==> src/rtl/vga_pkg.sv <==
// -----------------------------------------------------------------------------
// vga_pkg
// Shared constants for the VGA timing generator:
//   - 640x480@60 timing (25.175 MHz pixel clock class)
//   - 800x600@60 timing (40 MHz pixel clock class)
//   - the 8-entry colour-bar table, indexed by bar number, giving {R,G,B}
// -----------------------------------------------------------------------------
package vga_pkg;

    // 640x480 @ 60 Hz
    localparam int VGA640_H_ACTIVE = 640;
    localparam int VGA640_H_FP     = 16;
    localparam int VGA640_H_SYNC   = 96;
    localparam int VGA640_H_BP     = 48;
    localparam int VGA640_V_ACTIVE = 480;
    localparam int VGA640_V_FP     = 10;
    localparam int VGA640_V_SYNC   = 2;
    localparam int VGA640_V_BP     = 33;

    // 800x600 @ 60 Hz
    localparam int SVGA800_H_ACTIVE = 800;
    localparam int SVGA800_H_FP     = 40;
    localparam int SVGA800_H_SYNC   = 128;
    localparam int SVGA800_H_BP     = 88;
    localparam int SVGA800_V_ACTIVE = 600;
    localparam int SVGA800_V_FP     = 1;
    localparam int SVGA800_V_SYNC   = 4;
    localparam int SVGA800_V_BP     = 23;

    // Colour bars: bar b drives R=b[2], G=b[1], B=b[0]
    // (black, blue, green, cyan, red, magenta, yellow, white).
    localparam logic [2:0] BAR_TABLE [8] = '{
        3'b000, 3'b001, 3'b010, 3'b011,
        3'b100, 3'b101, 3'b110, 3'b111
    };

    function automatic logic [2:0] bar_rgb(input logic [2:0] bar);
        return BAR_TABLE[bar];
    endfunction

endpackage

==> src/rtl/pixel_tick_gen.sv <==
// -----------------------------------------------------------------------------
// pixel_tick_gen
// Clock-enable divider: o_pixel_tick is high for one clock out of every
// CLK_DIV clocks (constantly high when CLK_DIV = 1). The first tick appears
// CLK_DIV clocks after reset is released.
// Ports:
//   i_clock      system clock
//   i_reset      asynchronous active-high reset
//   o_pixel_tick registered one-clock pixel enable
// -----------------------------------------------------------------------------
module pixel_tick_gen #(
    parameter int CLK_DIV = 4
) (
    input  logic i_clock,
    input  logic i_reset,
    output logic o_pixel_tick
);

    localparam int DIV_W = (CLK_DIV > 1) ? $clog2(CLK_DIV) : 1;
    localparam logic [DIV_W-1:0] DIV_LAST = DIV_W'(CLK_DIV - 1);

    if (CLK_DIV < 1 || CLK_DIV > 16) begin : g_err_clk_div
        $error("pixel_tick_gen: CLK_DIV must be in 1..16");
    end

    logic [DIV_W-1:0] r_div;
    logic             r_tick;

    // The tick is registered from the terminal count, so it lags the counter
    // by one clock; that lag is what places the first tick CLK_DIV clocks
    // after reset release.
    always_ff @(posedge i_clock or posedge i_reset) begin
        if (i_reset) begin
            r_div  <= '0;
            r_tick <= 1'b0;
        end else begin
            r_tick <= (r_div == DIV_LAST);
            if (r_div == DIV_LAST) begin
                r_div <= '0;
            end else begin
                r_div <= r_div + 1'b1;
            end
        end
    end

    assign o_pixel_tick = r_tick;

endmodule

==> src/rtl/vga_timing_gen.sv <==
// -----------------------------------------------------------------------------
// vga_timing_gen
// VGA raster timing generator with colour-bar test pattern.
// Stage 1: pixel counters x/y advanced on pixel_tick.
// Stage 2: sync and colour registered on pixel_tick, one pixel after the
//          (x,y) they describe.
// Ports:
//   clock, reset          system clock, asynchronous active-high reset
//   test_mode             1 = internal colour bars, 0 = rgb_in
//   rgb_in                external pixel {R,G,B}, sampled when pixel_req
//   x, y                  current counters
//   pixel_req             (x,y) inside the active area
//   pixel_tick            one-clock pixel enable
//   frame_start           pixel_tick at x=0,y=0
//   vgaRed/Green/Blue     colour out (registered)
//   Hsync, Vsync          sync out (registered, level set by SYNC_POL)
// -----------------------------------------------------------------------------
module vga_timing_gen
    import vga_pkg::*;
#(
    parameter int H_ACTIVE   = VGA640_H_ACTIVE,
    parameter int H_FP       = VGA640_H_FP,
    parameter int H_SYNC     = VGA640_H_SYNC,
    parameter int H_BP       = VGA640_H_BP,
    parameter int V_ACTIVE   = VGA640_V_ACTIVE,
    parameter int V_FP       = VGA640_V_FP,
    parameter int V_SYNC     = VGA640_V_SYNC,
    parameter int V_BP       = VGA640_V_BP,
    parameter int CLK_DIV    = 4,
    parameter int COLOR_BITS = 4,
    parameter int SYNC_POL   = 0
) (
    input  logic                                                  clock,
    input  logic                                                  reset,
    input  logic                                                  test_mode,
    input  logic [3*COLOR_BITS-1:0]                               rgb_in,
    output logic [$clog2(H_ACTIVE+H_FP+H_SYNC+H_BP)-1:0]          x,
    output logic [$clog2(V_ACTIVE+V_FP+V_SYNC+V_BP)-1:0]          y,
    output logic                                                  pixel_req,
    output logic                                                  pixel_tick,
    output logic                                                  frame_start,
    output logic [COLOR_BITS-1:0]                                 vgaRed,
    output logic [COLOR_BITS-1:0]                                 vgaGreen,
    output logic [COLOR_BITS-1:0]                                 vgaBlue,
    output logic                                                  Hsync,
    output logic                                                  Vsync
);

    localparam int H_TOTAL  = H_ACTIVE + H_FP + H_SYNC + H_BP;
    localparam int V_TOTAL  = V_ACTIVE + V_FP + V_SYNC + V_BP;
    localparam int X_W      = $clog2(H_TOTAL);
    localparam int Y_W      = $clog2(V_TOTAL);
    localparam int BAR_W    = H_ACTIVE / 8;
    localparam int HS_FIRST = H_ACTIVE + H_FP;
    localparam int HS_LAST  = H_ACTIVE + H_FP + H_SYNC - 1;
    localparam int VS_FIRST = V_ACTIVE + V_FP;
    localparam int VS_LAST  = V_ACTIVE + V_FP + V_SYNC - 1;
    localparam int CW       = COLOR_BITS;

    localparam logic SYNC_ACT = (SYNC_POL != 0);

    // ---------------- parameter legality ----------------
    if (H_ACTIVE < 8 || (H_ACTIVE % 8) != 0) begin : g_err_h_active
        $error("vga_timing_gen: H_ACTIVE must be a non-zero multiple of 8");
    end
    if (H_FP < 1 || H_SYNC < 1 || H_BP < 1) begin : g_err_h_porch
        $error("vga_timing_gen: H_FP, H_SYNC and H_BP must be at least 1");
    end
    if (V_ACTIVE < 1 || V_FP < 1 || V_SYNC < 1 || V_BP < 1) begin : g_err_v
        $error("vga_timing_gen: vertical timing parameters must be at least 1");
    end
    if (CLK_DIV < 1 || CLK_DIV > 16) begin : g_err_clk_div
        $error("vga_timing_gen: CLK_DIV must be in 1..16");
    end
    if (COLOR_BITS < 1) begin : g_err_color_bits
        $error("vga_timing_gen: COLOR_BITS must be at least 1");
    end
    if (SYNC_POL != 0 && SYNC_POL != 1) begin : g_err_sync_pol
        $error("vga_timing_gen: SYNC_POL must be 0 or 1");
    end

    // ---------------- pixel enable ----------------
    logic w_tick;

    pixel_tick_gen #(
        .CLK_DIV (CLK_DIV)
    ) u_pixel_tick_gen (
        .i_clock      (clock),
        .i_reset      (reset),
        .o_pixel_tick (w_tick)
    );

    // ---------------- stage 1: raster counters ----------------
    logic [X_W-1:0] r_x;
    logic [Y_W-1:0] r_y;

    always_ff @(posedge clock or posedge reset) begin
        if (reset) begin
            r_x <= '0;
            r_y <= '0;
        end else if (w_tick) begin
            if (r_x == X_W'(H_TOTAL - 1)) begin
                r_x <= '0;
                if (r_y == Y_W'(V_TOTAL - 1)) begin
                    r_y <= '0;
                end else begin
                    r_y <= r_y + 1'b1;
                end
            end else begin
                r_x <= r_x + 1'b1;
            end
        end
    end

    logic w_pixel_req;
    logic w_hs_on;
    logic w_vs_on;

    assign w_pixel_req = (r_x < X_W'(H_ACTIVE)) && (r_y < Y_W'(V_ACTIVE));
    assign w_hs_on     = (r_x >= X_W'(HS_FIRST)) && (r_x <= X_W'(HS_LAST));
    assign w_vs_on     = (r_y >= Y_W'(VS_FIRST)) && (r_y <= Y_W'(VS_LAST));

    // Bar index by threshold compare instead of a divide: only the active
    // region matters, so b saturates at 7 past the last bar boundary.
    logic [2:0] w_bar;
    always_comb begin
        w_bar = '0;
        for (int i = 1; i < 8; i++) begin
            if (r_x >= X_W'(i * BAR_W)) begin
                w_bar = 3'(i);
            end
        end
    end

    logic [2:0]      w_bar_rgb;
    logic [3*CW-1:0] w_color_next;

    assign w_bar_rgb = bar_rgb(w_bar);

    always_comb begin
        w_color_next = '0;
        if (w_pixel_req) begin
            if (test_mode) begin
                w_color_next = {{CW{w_bar_rgb[2]}}, {CW{w_bar_rgb[1]}}, {CW{w_bar_rgb[0]}}};
            end else begin
                w_color_next = rgb_in;
            end
        end
    end

    // ---------------- stage 2: registered outputs ----------------
    // Reset drives syncs inactive at once, so a reset inside a sync pulse
    // truncates it at the reset edge.
    logic [3*CW-1:0] r_color;
    logic            r_hsync;
    logic            r_vsync;

    always_ff @(posedge clock or posedge reset) begin
        if (reset) begin
            r_color <= '0;
            r_hsync <= ~SYNC_ACT;
            r_vsync <= ~SYNC_ACT;
        end else if (w_tick) begin
            r_color <= w_color_next;
            r_hsync <= w_hs_on ? SYNC_ACT : ~SYNC_ACT;
            r_vsync <= w_vs_on ? SYNC_ACT : ~SYNC_ACT;
        end
    end

    assign x           = r_x;
    assign y           = r_y;
    assign pixel_req   = w_pixel_req;
    assign pixel_tick  = w_tick;
    assign frame_start = (r_x == '0) && (r_y == '0) && w_tick;
    assign vgaRed      = r_color[3*CW-1:2*CW];
    assign vgaGreen    = r_color[2*CW-1:CW];
    assign vgaBlue     = r_color[CW-1:0];
    assign Hsync       = r_hsync;
    assign Vsync       = r_vsync;

endmodule

==> config.mk <==
export PLATFORM = asap7
export DESIGN_NAME = vga_timing_gen
export DESIGN_NICKNAME = d
export VERILOG_FILES = /design/src/rtl/vga_pkg.sv /design/src/rtl/pixel_tick_gen.sv /design/src/rtl/vga_timing_gen.sv
export SDC_FILE = /design/constraint.sdc
export NUM_CORES = 1
export LEC_CHECK = 0
export ABC_CLOCK_PERIOD_IN_PS = 410
export BUFFER_PORTS_ARGS = -buffer_cell BUFx4_ASAP7_75t_R
export CORE_MARGIN = 1
export CORE_UTILIZATION = 45
export CORNER = WC
export CTS_BUF_LIST = BUFx8_ASAP7_75t_R
export CTS_CLUSTER_SIZE = 25
export DETAILED_ROUTE_END_ITERATION = 10
export PLACE_DENSITY = 0.72
export SYNTH_ARGS = -nofsm -noshare
export SYNTH_HDL_FRONTEND = slang
export SYNTH_SLANG_ARGS = --single-unit
==> constraint.sdc <==
# times in ps, capacitances in fF
create_clock -name clock -period 410 [get_ports clock]
set_clock_uncertainty 20 [all_clocks]
set_input_delay 102.5 -clock clock [delete_from_list [all_inputs] [get_ports clock]]
set_output_delay 102.5 -clock clock [all_outputs]
set_load 10 [all_outputs]
* After elaboration in Yosys (flattened, before gate mapping)
Memory sizes are Yosys's and may differ from the RTL's.
Index checks and enable logic that the tools add are counted.
** Operators by class
- Equality and inequality tests :: 3
- Order comparisons :: 14
- Mux-type cells :: 16
- Reductions and logical operators :: 8
- Bitwise gates (word level) :: 1
- $add $sub $neg :: 3
** Operators with widths (number)
- 10-bit by 9-bit greater-or-equal comparator with 1-bit output, second input constant :: 4
- 12-bit 2-to-1 mux :: 2
- 3-bit 2-to-1 mux :: 8
- 10-bit by 1-bit adder with 10-bit output, second input constant :: 2
- 10-bit == test, second input constant :: 2
- 10-bit greater-or-equal comparator, second input constant :: 2
- 10-bit by 8-bit greater-or-equal comparator with 1-bit output, second input constant :: 2
- 10-bit logical NOT :: 2
- 10-bit 2-to-1 mux :: 2
- 10-bit by 7-bit greater-or-equal comparator with 1-bit output, second input constant :: 1
- 10-bit <= comparator, second input constant :: 1
- 10-bit by 9-bit <= comparator with 1-bit output, second input constant :: 1
- 10-bit < comparator, second input constant :: 1
- 10-bit by 9-bit < comparator with 1-bit output, second input constant :: 1
- 1-bit logical AND :: 5
- 4-bit greater-or-equal comparator, second input constant :: 1
- 3-bit NOT with 4-bit output :: 1
- 1-bit 2-to-1 mux :: 3
- 2-bit by 1-bit adder with 2-bit output, second input constant :: 1
- 2-bit == test, second input constant :: 1
- 2-bit 2-to-1 mux :: 1
- 2-bit AND reduction :: 1
** Word-level totals
- Flip-flop bits (word level) :: 37
- ROM bits :: 24
- Word-level logic and storage cells :: 53
- Output and inout bits :: 37
- Input port bits :: 15
- Memories kept :: 1
** Memory list
- (no name shown) :: depth 8, width 3, rd ports 1, clocked after memory_dff 0, wr ports 0, line vga_pkg.sv:38 : return BAR_TABLE[bar];

* Depth between registers and ports, before layout
Gate-level depths: netlist of the first run.
- Depth after elaboration :: 14
- Gate-level depth with buffers :: 6
- Depth with buffers taken out :: 4

* By module
From an unflattened synthesis of the first run, not the netlist that was laid out.
** Second synthesis, totals
- Cells, all modules :: 211
- Area total of the unflattened synthesis :: 29.641 µm²
** Modules (own cells, without submodules)
- vga_timing_gen :: cells each 203, seq. area each 12.889 µm², times used 1, area each 28.110 µm²
- pixel_tick_gen :: cells each 8, seq. area each 1.137 µm², times used 1, area each 1.531 µm²

* Least setup slack after synthesis of the first run
No wires, ideal clock.
- Path kind :: register to output
- Start point :: register u_pixel_tick_gen.r_tick (netlist: u_pixel_tick_gen.o_pixel_tick)
- End point :: output frame_start
- Buffers on the path :: 1
- Arrival :: 467.8 ps
- Setup slack :: -180.3 ps
- Required time :: 287.5 ps
- Stages on the path, launching flop included :: 6
- Cell sequence :: DFFASRHQNx1 -> BUFx6f -> INVx1 -> AND4x1 -> AND5x1 -> AND5x1
** Between the ends
- Longest elaborated chain between the ends :: 1
** Ends and longest elaborated chain
- from (decl) :: line pixel_tick_gen.sv:27 : logic r_tick;
- from (signal assigned) :: line pixel_tick_gen.sv:37 : r_tick <= (r_div == DIV_LAST);
- 1-bit logical AND :: line vga_timing_gen.sv:174 : assign frame_start = (r_x == '0) && (r_y == '0) && w_tick;
- to (decl) :: line vga_timing_gen.sv:41 : output logic frame_start,
No other way between the ends.

* Final worst setup path of the first run
Ends and elaborated chain as after synthesis.

==> results of run 1 <==
==> final timing paths <==
path	to	startpoint	slack, ps
min in group clock	u_pixel_tick_gen.r_div[0]$_DFF_PP0_	u_pixel_tick_gen.r_div[0]$_DFF_PP0_	63
max in group asynchronous	x[4]$_DFFE_PP0P_	reset	211
max	frame_start	u_pixel_tick_gen.o_pixel_tick$_DFF_PP0_	-114
min reg2reg	u_pixel_tick_gen.r_div[0]$_DFF_PP0_	u_pixel_tick_gen.r_div[0]$_DFF_PP0_	63
max reg2reg	y[6]$_DFFE_PP0P_	u_pixel_tick_gen.o_pixel_tick$_DFF_PP0_	-91
min	x[2]$_DFFE_PP0P_	reset	46
==> kinds of logic after synthesis <==
group           count (synthesis)  share of synthesized area (%)
compound gates                 42                           16.2
flops                          37                           46.2
buf+inv                        50                           9.37
other cells                     1                          0.144
simple gates                   68                           21.6
xor+xnor                       12                           6.39
==> what timing repair did <==
action                                  CTS  global route
resized for setup                        48            30
setup buffers                            10            11
pin swaps                                 2             9
endpoints found under the setup margin   41            40
==> report_power, final <==
part	switching (W)	total [W]	internal (W)
clock	0.0000280	0.0000737	0.0000456
combinational	0.0000125	0.0000203	0.00000719
sequential	0.000000412	0.0000559	0.0000554
==> flip-flops by register name, summed over array words and instances, names as in the netlist <==
signal and flops:
Hsync 1, Vsync 1, r_color 12, u_pixel_tick_gen.o_pixel_tick 1
u_pixel_tick_gen.r_div 2, x 10, y 10
==> routing by layer <==
layer	vias to the layer above	global-route usage, %
M2	1348	16.4
M5	0	3.29
M6	0	0
M7	-	0
M4	38	2.76
M1	949	-
M3	109	16.9
==> through the flow <==
| step | TNS (ps) | power, W | worst slack, ps | hold slack, ps | util (%) |
|---|---|---|---|---|---|
| 2_1_floorplan | -236 | 0.0000703 | -46.6 | 59.4 | - |
| 3_3_place_gp | -828 | 0.0000771 | -63.5 | 62.0 | 62.5 |
| 3_5_place_dp | -891 | 0.0000773 | -68.5 | 63.7 | 62.5 |
| 4_1_cts | -1339 | 0.000150 | -115 | 46.7 | 67.0 |
| 5_1_grt | -1549 | 0.000154 | -122 | 48.1 | 68.8 |
| 6_report | -1369 | 0.000150 | -114 | 45.6 | 68.8 |
==> area by class of cell <==
| cell class | instances | area share (%) |
|---|---|---|
| repair buffers | 108 | 24.5 |
| clock buffers | 7 | 2.69 |
| multi-input cells | 122 | 30.0 |
| flip-flops and latches | 37 | 30.9 |
| clock inverters | 1 | 0.128 |
| tie cells | 37 | 3.56 |
| inverters | 38 | 4.46 |
| well taps | 60 | 3.85 |
==> synth_stat cells, drive strengths merged (5+ instances only) <==
master / n / share of area, %
AND2: 9 / 2.6
AND3: 7 / 2.0
AO21: 13 / 3.7
AO22: 8 / 3.5
AO32: 5 / 1.9
BUF: 12 / 3.8
DFFASRHQN: 37 / 46
INV: 38 / 5.5
NOR2: 7 / 2.0
OR2: 10 / 3.2
OR3: 9 / 2.6
OR4: 10 / 3.4
XNOR2: 10 / 5.3
==> flow_results.xml, run 1 <==
<?xml version="1.0" encoding="UTF-8"?>
<metrics>
  <group name="status">
    <metric name="run_status" unit="">complete, but fails checks</metric>
    <metric name="violations" unit="">setup timing</metric>
  </group>
  <group name="die">
    <metric name="rows" unit="">30</metric>
    <metric name="die_height" unit="um">10.2</metric>
    <metric name="die_width" unit="um">10.2</metric>
    <metric name="initial_utilization" unit="%">45.9</metric>
    <metric name="die_area" unit="um^2">104</metric>
    <metric name="fp.coreArea" unit="um^2">66.0</metric>
    <metric name="ioPinCount" unit="">52</metric>
  </group>
  <group name="logic_synthesis">
    <metric name="syn_area" unit="um^2">30.3</metric>
    <metric name="yosys.cell_types.count" unit="">35</metric>
    <metric name="seq_area_frac_synth" unit="%">46.2</metric>
    <metric name="count_of_state_elements_after_synthesis" unit="">37</metric>
    <metric name="post_synth_inst_count" unit="">210</metric>
    <metric name="postSynth.topFlopCell" unit="">DFFASRHQNx1</metric>
    <metric name="ys.warnings.count" unit="">1</metric>
    <metric name="async_set_or_reset_flop_fraction_in_the_synthesized_netlist" unit="%">100</metric>
    <metric name="post_synth.cell_area_avg" unit="um^2">0.144</metric>
  </group>
  <group name="detailed_routing">
    <metric name="drc" unit="">0</metric>
    <metric name="dr_wl_m4" unit="um">56</metric>
    <metric name="drt_iter0_drc" unit="">34</metric>
    <metric name="post_drt_via_cell_ratio" unit="">5.96</metric>
    <metric name="vias" unit="">2444</metric>
    <metric name="route.top_layer_used" unit="">M5</metric>
    <metric name="wire_per_inst" unit="um">1.57</metric>
    <metric name="route.m3.wl" unit="um">329</metric>
    <metric name="final_antenna_net_count" unit="">0</metric>
    <metric name="drt_first_pass_iters" unit="">3</metric>
    <metric name="drt-m2-wl" unit="um">232</metric>
    <metric name="drt-total-wl" unit="um">644</metric>
  </group>
  <group name="timing">
    <metric name="rsz_0062_raised_after_global_routing" unit="">true</metric>
    <metric name="tightest_slew" unit="ps">105</metric>
    <metric name="timing.max_slew.rel_slack" unit="%">67.1</metric>
    <metric name="hold_violations" unit="">0</metric>
    <metric name="period_minus_slack" unit="ps">524</metric>
    <metric name="layout_setup_ws" unit="ps">-114</metric>
    <metric name="maxClockFrequency" unit="GHz">1.91</metric>
    <metric name="layout_worst_path_cycle_share" unit="%">128</metric>
    <metric name="timing.final.setup_violations" unit="">21</metric>
    <metric name="max_slew_violation_count" unit="">0</metric>
  </group>
  <group name="cells_and_area">
    <metric name="nNetsFinal" unit="">364</metric>
    <metric name="layoutNonFillerInstCount" unit="">410</metric>
    <metric name="drive_gt1_share" unit="%">47.1</metric>
    <metric name="seq_area" unit="um^2">14.0</metric>
    <metric name="area_taken_by_multi_input_logic_gates" unit="um^2">13.6</metric>
    <metric name="syn2layout_area_growth" unit="%">49.8</metric>
    <metric name="post-route-cell-area" unit="um^2">45.5</metric>
    <metric name="final.fill_count" unit="">365</metric>
    <metric name="mostFrequentLayoutCells" unit="">DFFASRHQNx1, TIEHIx1, BUFx4</metric>
    <metric name="diodes" unit="">0</metric>
  </group>
  <group name="setup_path">
    <metric name="critical_path.cell_chain" unit="">INVx8 -&gt; AND4x1 -&gt; AND5x1 -&gt; AND5x2 -&gt; BUFx6f</metric>
    <metric name="criticalPathCategory" unit="">flip-flop to primary output</metric>
    <metric name="cp.arrival" unit="ps">402</metric>
    <metric name="cp_data_required_time" unit="ps">288</metric>
    <metric name="startpoint_type" unit="">flip-flop</metric>
    <metric name="worst_path_largest_cell_delay" unit="ps">124</metric>
    <metric name="timing.critical_path.slowest_stage_cell" unit="">DFFASRHQNx1</metric>
    <metric name="worstPathBufferInverterCount" unit="">2</metric>
    <metric name="worst-path-max-fanout" unit="">2</metric>
    <metric name="crit_family" unit="">simple AND/OR/NAND/NOR gates</metric>
    <metric name="cp_num_cells" unit="">5</metric>
    <metric name="cells_on_worst_reg2reg_path" unit="">6</metric>
    <metric name="timing.critical_path.to_type" unit="">primary output</metric>
  </group>
  <group name="grt">
    <metric name="grt_max_degree" unit="">18</metric>
    <metric name="grt_first_pass_wirelength" unit="um">1050</metric>
    <metric name="grt_pass1_vias" unit="">2394</metric>
    <metric name="grt_use_total" unit="%">8.05</metric>
    <metric name="grt-ovfl-total" unit="">0</metric>
  </group>
  <group name="clocking">
    <metric name="path_clk_slew" unit="ps">24</metric>
    <metric name="insertion_delay" unit="ps">68</metric>
    <metric name="cts_hold_buf" unit="">0</metric>
    <metric name="clock_path_buffers" unit="">2</metric>
    <metric name="clkSinkCount" unit="">37</metric>
    <metric name="tritoncts" unit="">built</metric>
    <metric name="cts_made_buffers" unit="">5</metric>
    <metric name="clock_root_buffer" unit="">BUFx8</metric>
    <metric name="clock_tree.htree_level_count" unit="">2</metric>
  </group>
  <group name="place">
    <metric name="dp_hpwl" unit="um">506</metric>
    <metric name="dp.cells" unit="">387</metric>
    <metric name="final_weighted_congestion_in_routability_driven_placement" unit="">0.524</metric>
    <metric name="io_buffer_count" unit="">51</metric>
    <metric name="post_dp_cell_area" unit="um^2">41.3</metric>
  </group>
  <group name="power_and_ir_drop">
    <metric name="power.ir.vdd_worst" unit="uV">1240</metric>
    <metric name="power_density" unit="mW/mm^2">3300</metric>
    <metric name="cellLeakagePower" unit="nW">686</metric>
  </group>
  <group name="hold_path">
    <metric name="hold_path_class" unit="">input port to asynchronous set/reset pin</metric>
  </group>
  <group name="flow_run">
    <metric name="number_of_max_cap_violations" unit="">0</metric>
  </group>
</metrics>
No activity file was read; power rests on OpenSTA's default activity.
==> run 2: changes to the inputs <==
CORE_UTILIZATION = 51   (was 45)
GPL_TIMING_DRIVEN = 0   (was default)
PLACE_DENSITY = 0.79   (was 0.72)
==> run 2 against run 1 <==
The run still ends with setup timing unresolved. Die area shrank 9.5%. Maximum frequency grew 0.29%. Sequential share of layout area grew 0.91 points. Total power grew 0.55%. Final cell count shrank 3.9%. Non-clock buffer count shrank 12. Highest routed layer unchanged.
==> flow_results.xml, run 2 (synthesis gave the netlist of run 1 again) <==
<?xml version="1.0" encoding="UTF-8"?>
<metrics>
  <group name="power_and_ir_drop">
    <metric name="power_frac_comb" unit="%">13.7</metric>
    <metric name="report.power.total" unit="W">0.000151</metric>
    <metric name="cellLeakagePower" unit="nW">638</metric>
    <metric name="cell_internal_pwr" unit="W">0.000109</metric>
    <metric name="power_density" unit="mW/mm^2">3410</metric>
    <metric name="seqPwrFrac" unit="%">37.1</metric>
    <metric name="switching_share" unit="%">27.5</metric>
    <metric name="net-switching-power" unit="W">0.0000415</metric>
    <metric name="clock_power_share" unit="%">49.2</metric>
    <metric name="power.ir.vdd_worst" unit="uV">1810</metric>
  </group>
  <group name="flow_run">
    <metric name="number_of_max_cap_violations" unit="">0</metric>
  </group>
  <group name="die">
    <metric name="fp.coreArea" unit="um^2">58.0</metric>
    <metric name="die_height" unit="um">9.71</metric>
    <metric name="die_area" unit="um^2">94.3</metric>
    <metric name="rows" unit="">28</metric>
    <metric name="die_width" unit="um">9.71</metric>
    <metric name="ioPinCount" unit="">52</metric>
    <metric name="initial_utilization" unit="%">52.3</metric>
  </group>
  <group name="timing">
    <metric name="layout_worst_path_cycle_share" unit="%">128</metric>
    <metric name="timing.max_slew.rel_slack" unit="%">60.2</metric>
    <metric name="timing.final.setup_violations" unit="">18</metric>
    <metric name="hold_violations" unit="">0</metric>
    <metric name="maxClockFrequency" unit="GHz">1.91</metric>
    <metric name="period_minus_slack" unit="ps">523</metric>
    <metric name="max_slew_violation_count" unit="">0</metric>
    <metric name="fin_worst_hold_slack" unit="ps">54.3</metric>
    <metric name="rsz_0062_raised_after_global_routing" unit="">true</metric>
    <metric name="layout_setup_ws" unit="ps">-113</metric>
    <metric name="tightest_slew" unit="ps">127</metric>
  </group>
  <group name="detailed_routing">
    <metric name="post_drt_via_cell_ratio" unit="">6.18</metric>
    <metric name="drt_iter0_drc" unit="">33</metric>
    <metric name="final_antenna_net_count" unit="">0</metric>
    <metric name="wire_per_inst" unit="um">1.65</metric>
    <metric name="drt_first_pass_iters" unit="">3</metric>
    <metric name="drt-total-wl" unit="um">649</metric>
    <metric name="vias" unit="">2436</metric>
    <metric name="drc" unit="">0</metric>
  </group>
  <group name="grt">
    <metric name="global_route.usage.m4" unit="%">2.53</metric>
    <metric name="gr-usage-m3" unit="%">16.6</metric>
    <metric name="grt_use_total" unit="%">8.25</metric>
    <metric name="grt_pass1_vias" unit="">2239</metric>
    <metric name="m2_usage" unit="%">17.8</metric>
    <metric name="grt-ovfl-total" unit="">0</metric>
    <metric name="globalRoute.busiestLayer" unit="">M2</metric>
    <metric name="grt_first_pass_wirelength" unit="um">1020</metric>
    <metric name="grt_max_degree" unit="">22</metric>
  </group>
  <group name="setup_path">
    <metric name="worst-path-max-fanout" unit="">2</metric>
    <metric name="cp.arrival" unit="ps">400</metric>
    <metric name="timing.critical_path.to_type" unit="">primary output</metric>
    <metric name="startpoint_type" unit="">flip-flop</metric>
    <metric name="criticalPathCategory" unit="">flip-flop to primary output</metric>
    <metric name="cp_data_required_time" unit="ps">288</metric>
  </group>
  <group name="cells_and_area">
    <metric name="seq_area" unit="um^2">14.0</metric>
    <metric name="layoutNonFillerInstCount" unit="">394</metric>
    <metric name="diodes" unit="">0</metric>
    <metric name="layout.cells.most_common" unit="">BUFx4</metric>
    <metric name="final.fill_count" unit="">257</metric>
    <metric name="syn2layout_area_growth" unit="%">45.6</metric>
    <metric name="largest_register_ffs" unit="">12</metric>
    <metric name="post-route-cell-area" unit="um^2">44.2</metric>
    <metric name="mostFrequentLayoutCells" unit="">BUFx4, DFFASRHQNx1, TIEHIx1</metric>
    <metric name="largest_register" unit="">r_color</metric>
    <metric name="nNetsFinal" unit="">352</metric>
    <metric name="drive_gt1_share" unit="%">44.1</metric>
    <metric name="area_taken_by_multi_input_logic_gates" unit="um^2">13.6</metric>
  </group>
  <group name="clocking">
    <metric name="cts_hold_buf" unit="">0</metric>
    <metric name="clkSinkCount" unit="">37</metric>
    <metric name="path_clk_slew" unit="ps">23</metric>
    <metric name="clock_path_buffers" unit="">2</metric>
    <metric name="clock_root_buffer" unit="">BUFx8</metric>
    <metric name="insertion_delay" unit="ps">68</metric>
    <metric name="tritoncts" unit="">built</metric>
    <metric name="clock_tree.htree_level_count" unit="">2</metric>
    <metric name="cts_made_buffers" unit="">5</metric>
  </group>
  <group name="status">
    <metric name="violations" unit="">setup timing</metric>
    <metric name="run_status" unit="">complete, but fails checks</metric>
  </group>
  <group name="place">
    <metric name="dp.cells" unit="">354</metric>
    <metric name="pre_cts_slack" unit="ps">-81.0</metric>
    <metric name="dp_hpwl" unit="um">448</metric>
    <metric name="final_weighted_congestion_in_routability_driven_placement" unit="">0.509</metric>
    <metric name="post_dp_cell_area" unit="um^2">39.4</metric>
    <metric name="io_buffer_count" unit="">51</metric>
  </group>
  <group name="hold_path">
    <metric name="hold_path_class" unit="">input port to asynchronous set/reset pin</metric>
  </group>
</metrics>
[run 2: worst paths after layout]
path                                                         startpoint                                 endpoint  slack (ps)  cells past startpoint
worst min register to register      u_pixel_tick_gen.r_div[0]$_DFF_PP0_      u_pixel_tick_gen.r_div[0]$_DFF_PP0_          62                      0
worst min-delay path                                              reset                         x[2]$_DFFE_PP0P_          54                      2
max in group asynchronous                                         reset  u_pixel_tick_gen.o_pixel_tick$_DFF_PP0_         223                      3
worst max-delay path                                   y[8]$_DFFE_PP0P_                              frame_start        -113                      5
worst max register to register  u_pixel_tick_gen.o_pixel_tick$_DFF_PP0_                         y[7]$_DFFE_PP0P_         -85                      8
min in group clock                  u_pixel_tick_gen.r_div[0]$_DFF_PP0_      u_pixel_tick_gen.r_div[0]$_DFF_PP0_          62                      0
[run 2: what timing repair did]
action / in CTS / in global routing
pin swaps: 7 / 19
gates resized for setup: 28 / 25
endpoints found under the setup margin: 23 / 39
setup buffers: 18 / 16
[run 2: area by class of cell]
cell class	count	area share [%]
timing repair buffer	84	19.9
clock buffer	7	2.77
buffer	12	2.87
clock inverter	1	0.132
inverter	38	4.39
tie	37	3.66
tap	56	3.70
multi-input combinational	122	30.8
sequential	37	31.8
[run 2: per-stage QoR]
stage	util [%]	setup TNS [ps]
floorplan	-	-236
global placement	67.5	-551
detailed placement	68.0	-495
CTS	73.3	-1040
global route	76.2	-1477
finish	76.2	-1224
[run 2: metal layers]
layer / wire length (um) / up-vias
M1: - / 925
M2: 237 / 1303
M3: 320 / 177
M4: 63 / 31
M5: 27 / 0
M6: 0 / 0
M7: 0 / -
[run 2: power groups by stage]
stage,Combinational [W],Clock [W],Sequential [W]
after floorplan,0.0000132,0,0.0000571
after CTS,0.0000205,0.0000745,0.0000559
after detailed placement,0.0000204,0,0.0000571
after global placement,0.0000196,0,0.0000572
final,0.0000206,0.0000742,0.0000559
after global routing,0.0000214,0.0000769,0.0000559
[run 2: worst max-delay path: stages (launching register included)]
cell,delay [ps]
DFFASRHQNx1,89
AND4x1,57
AND2x2,34
AND5x1,63
AND5x2,52
BUFx6f,37
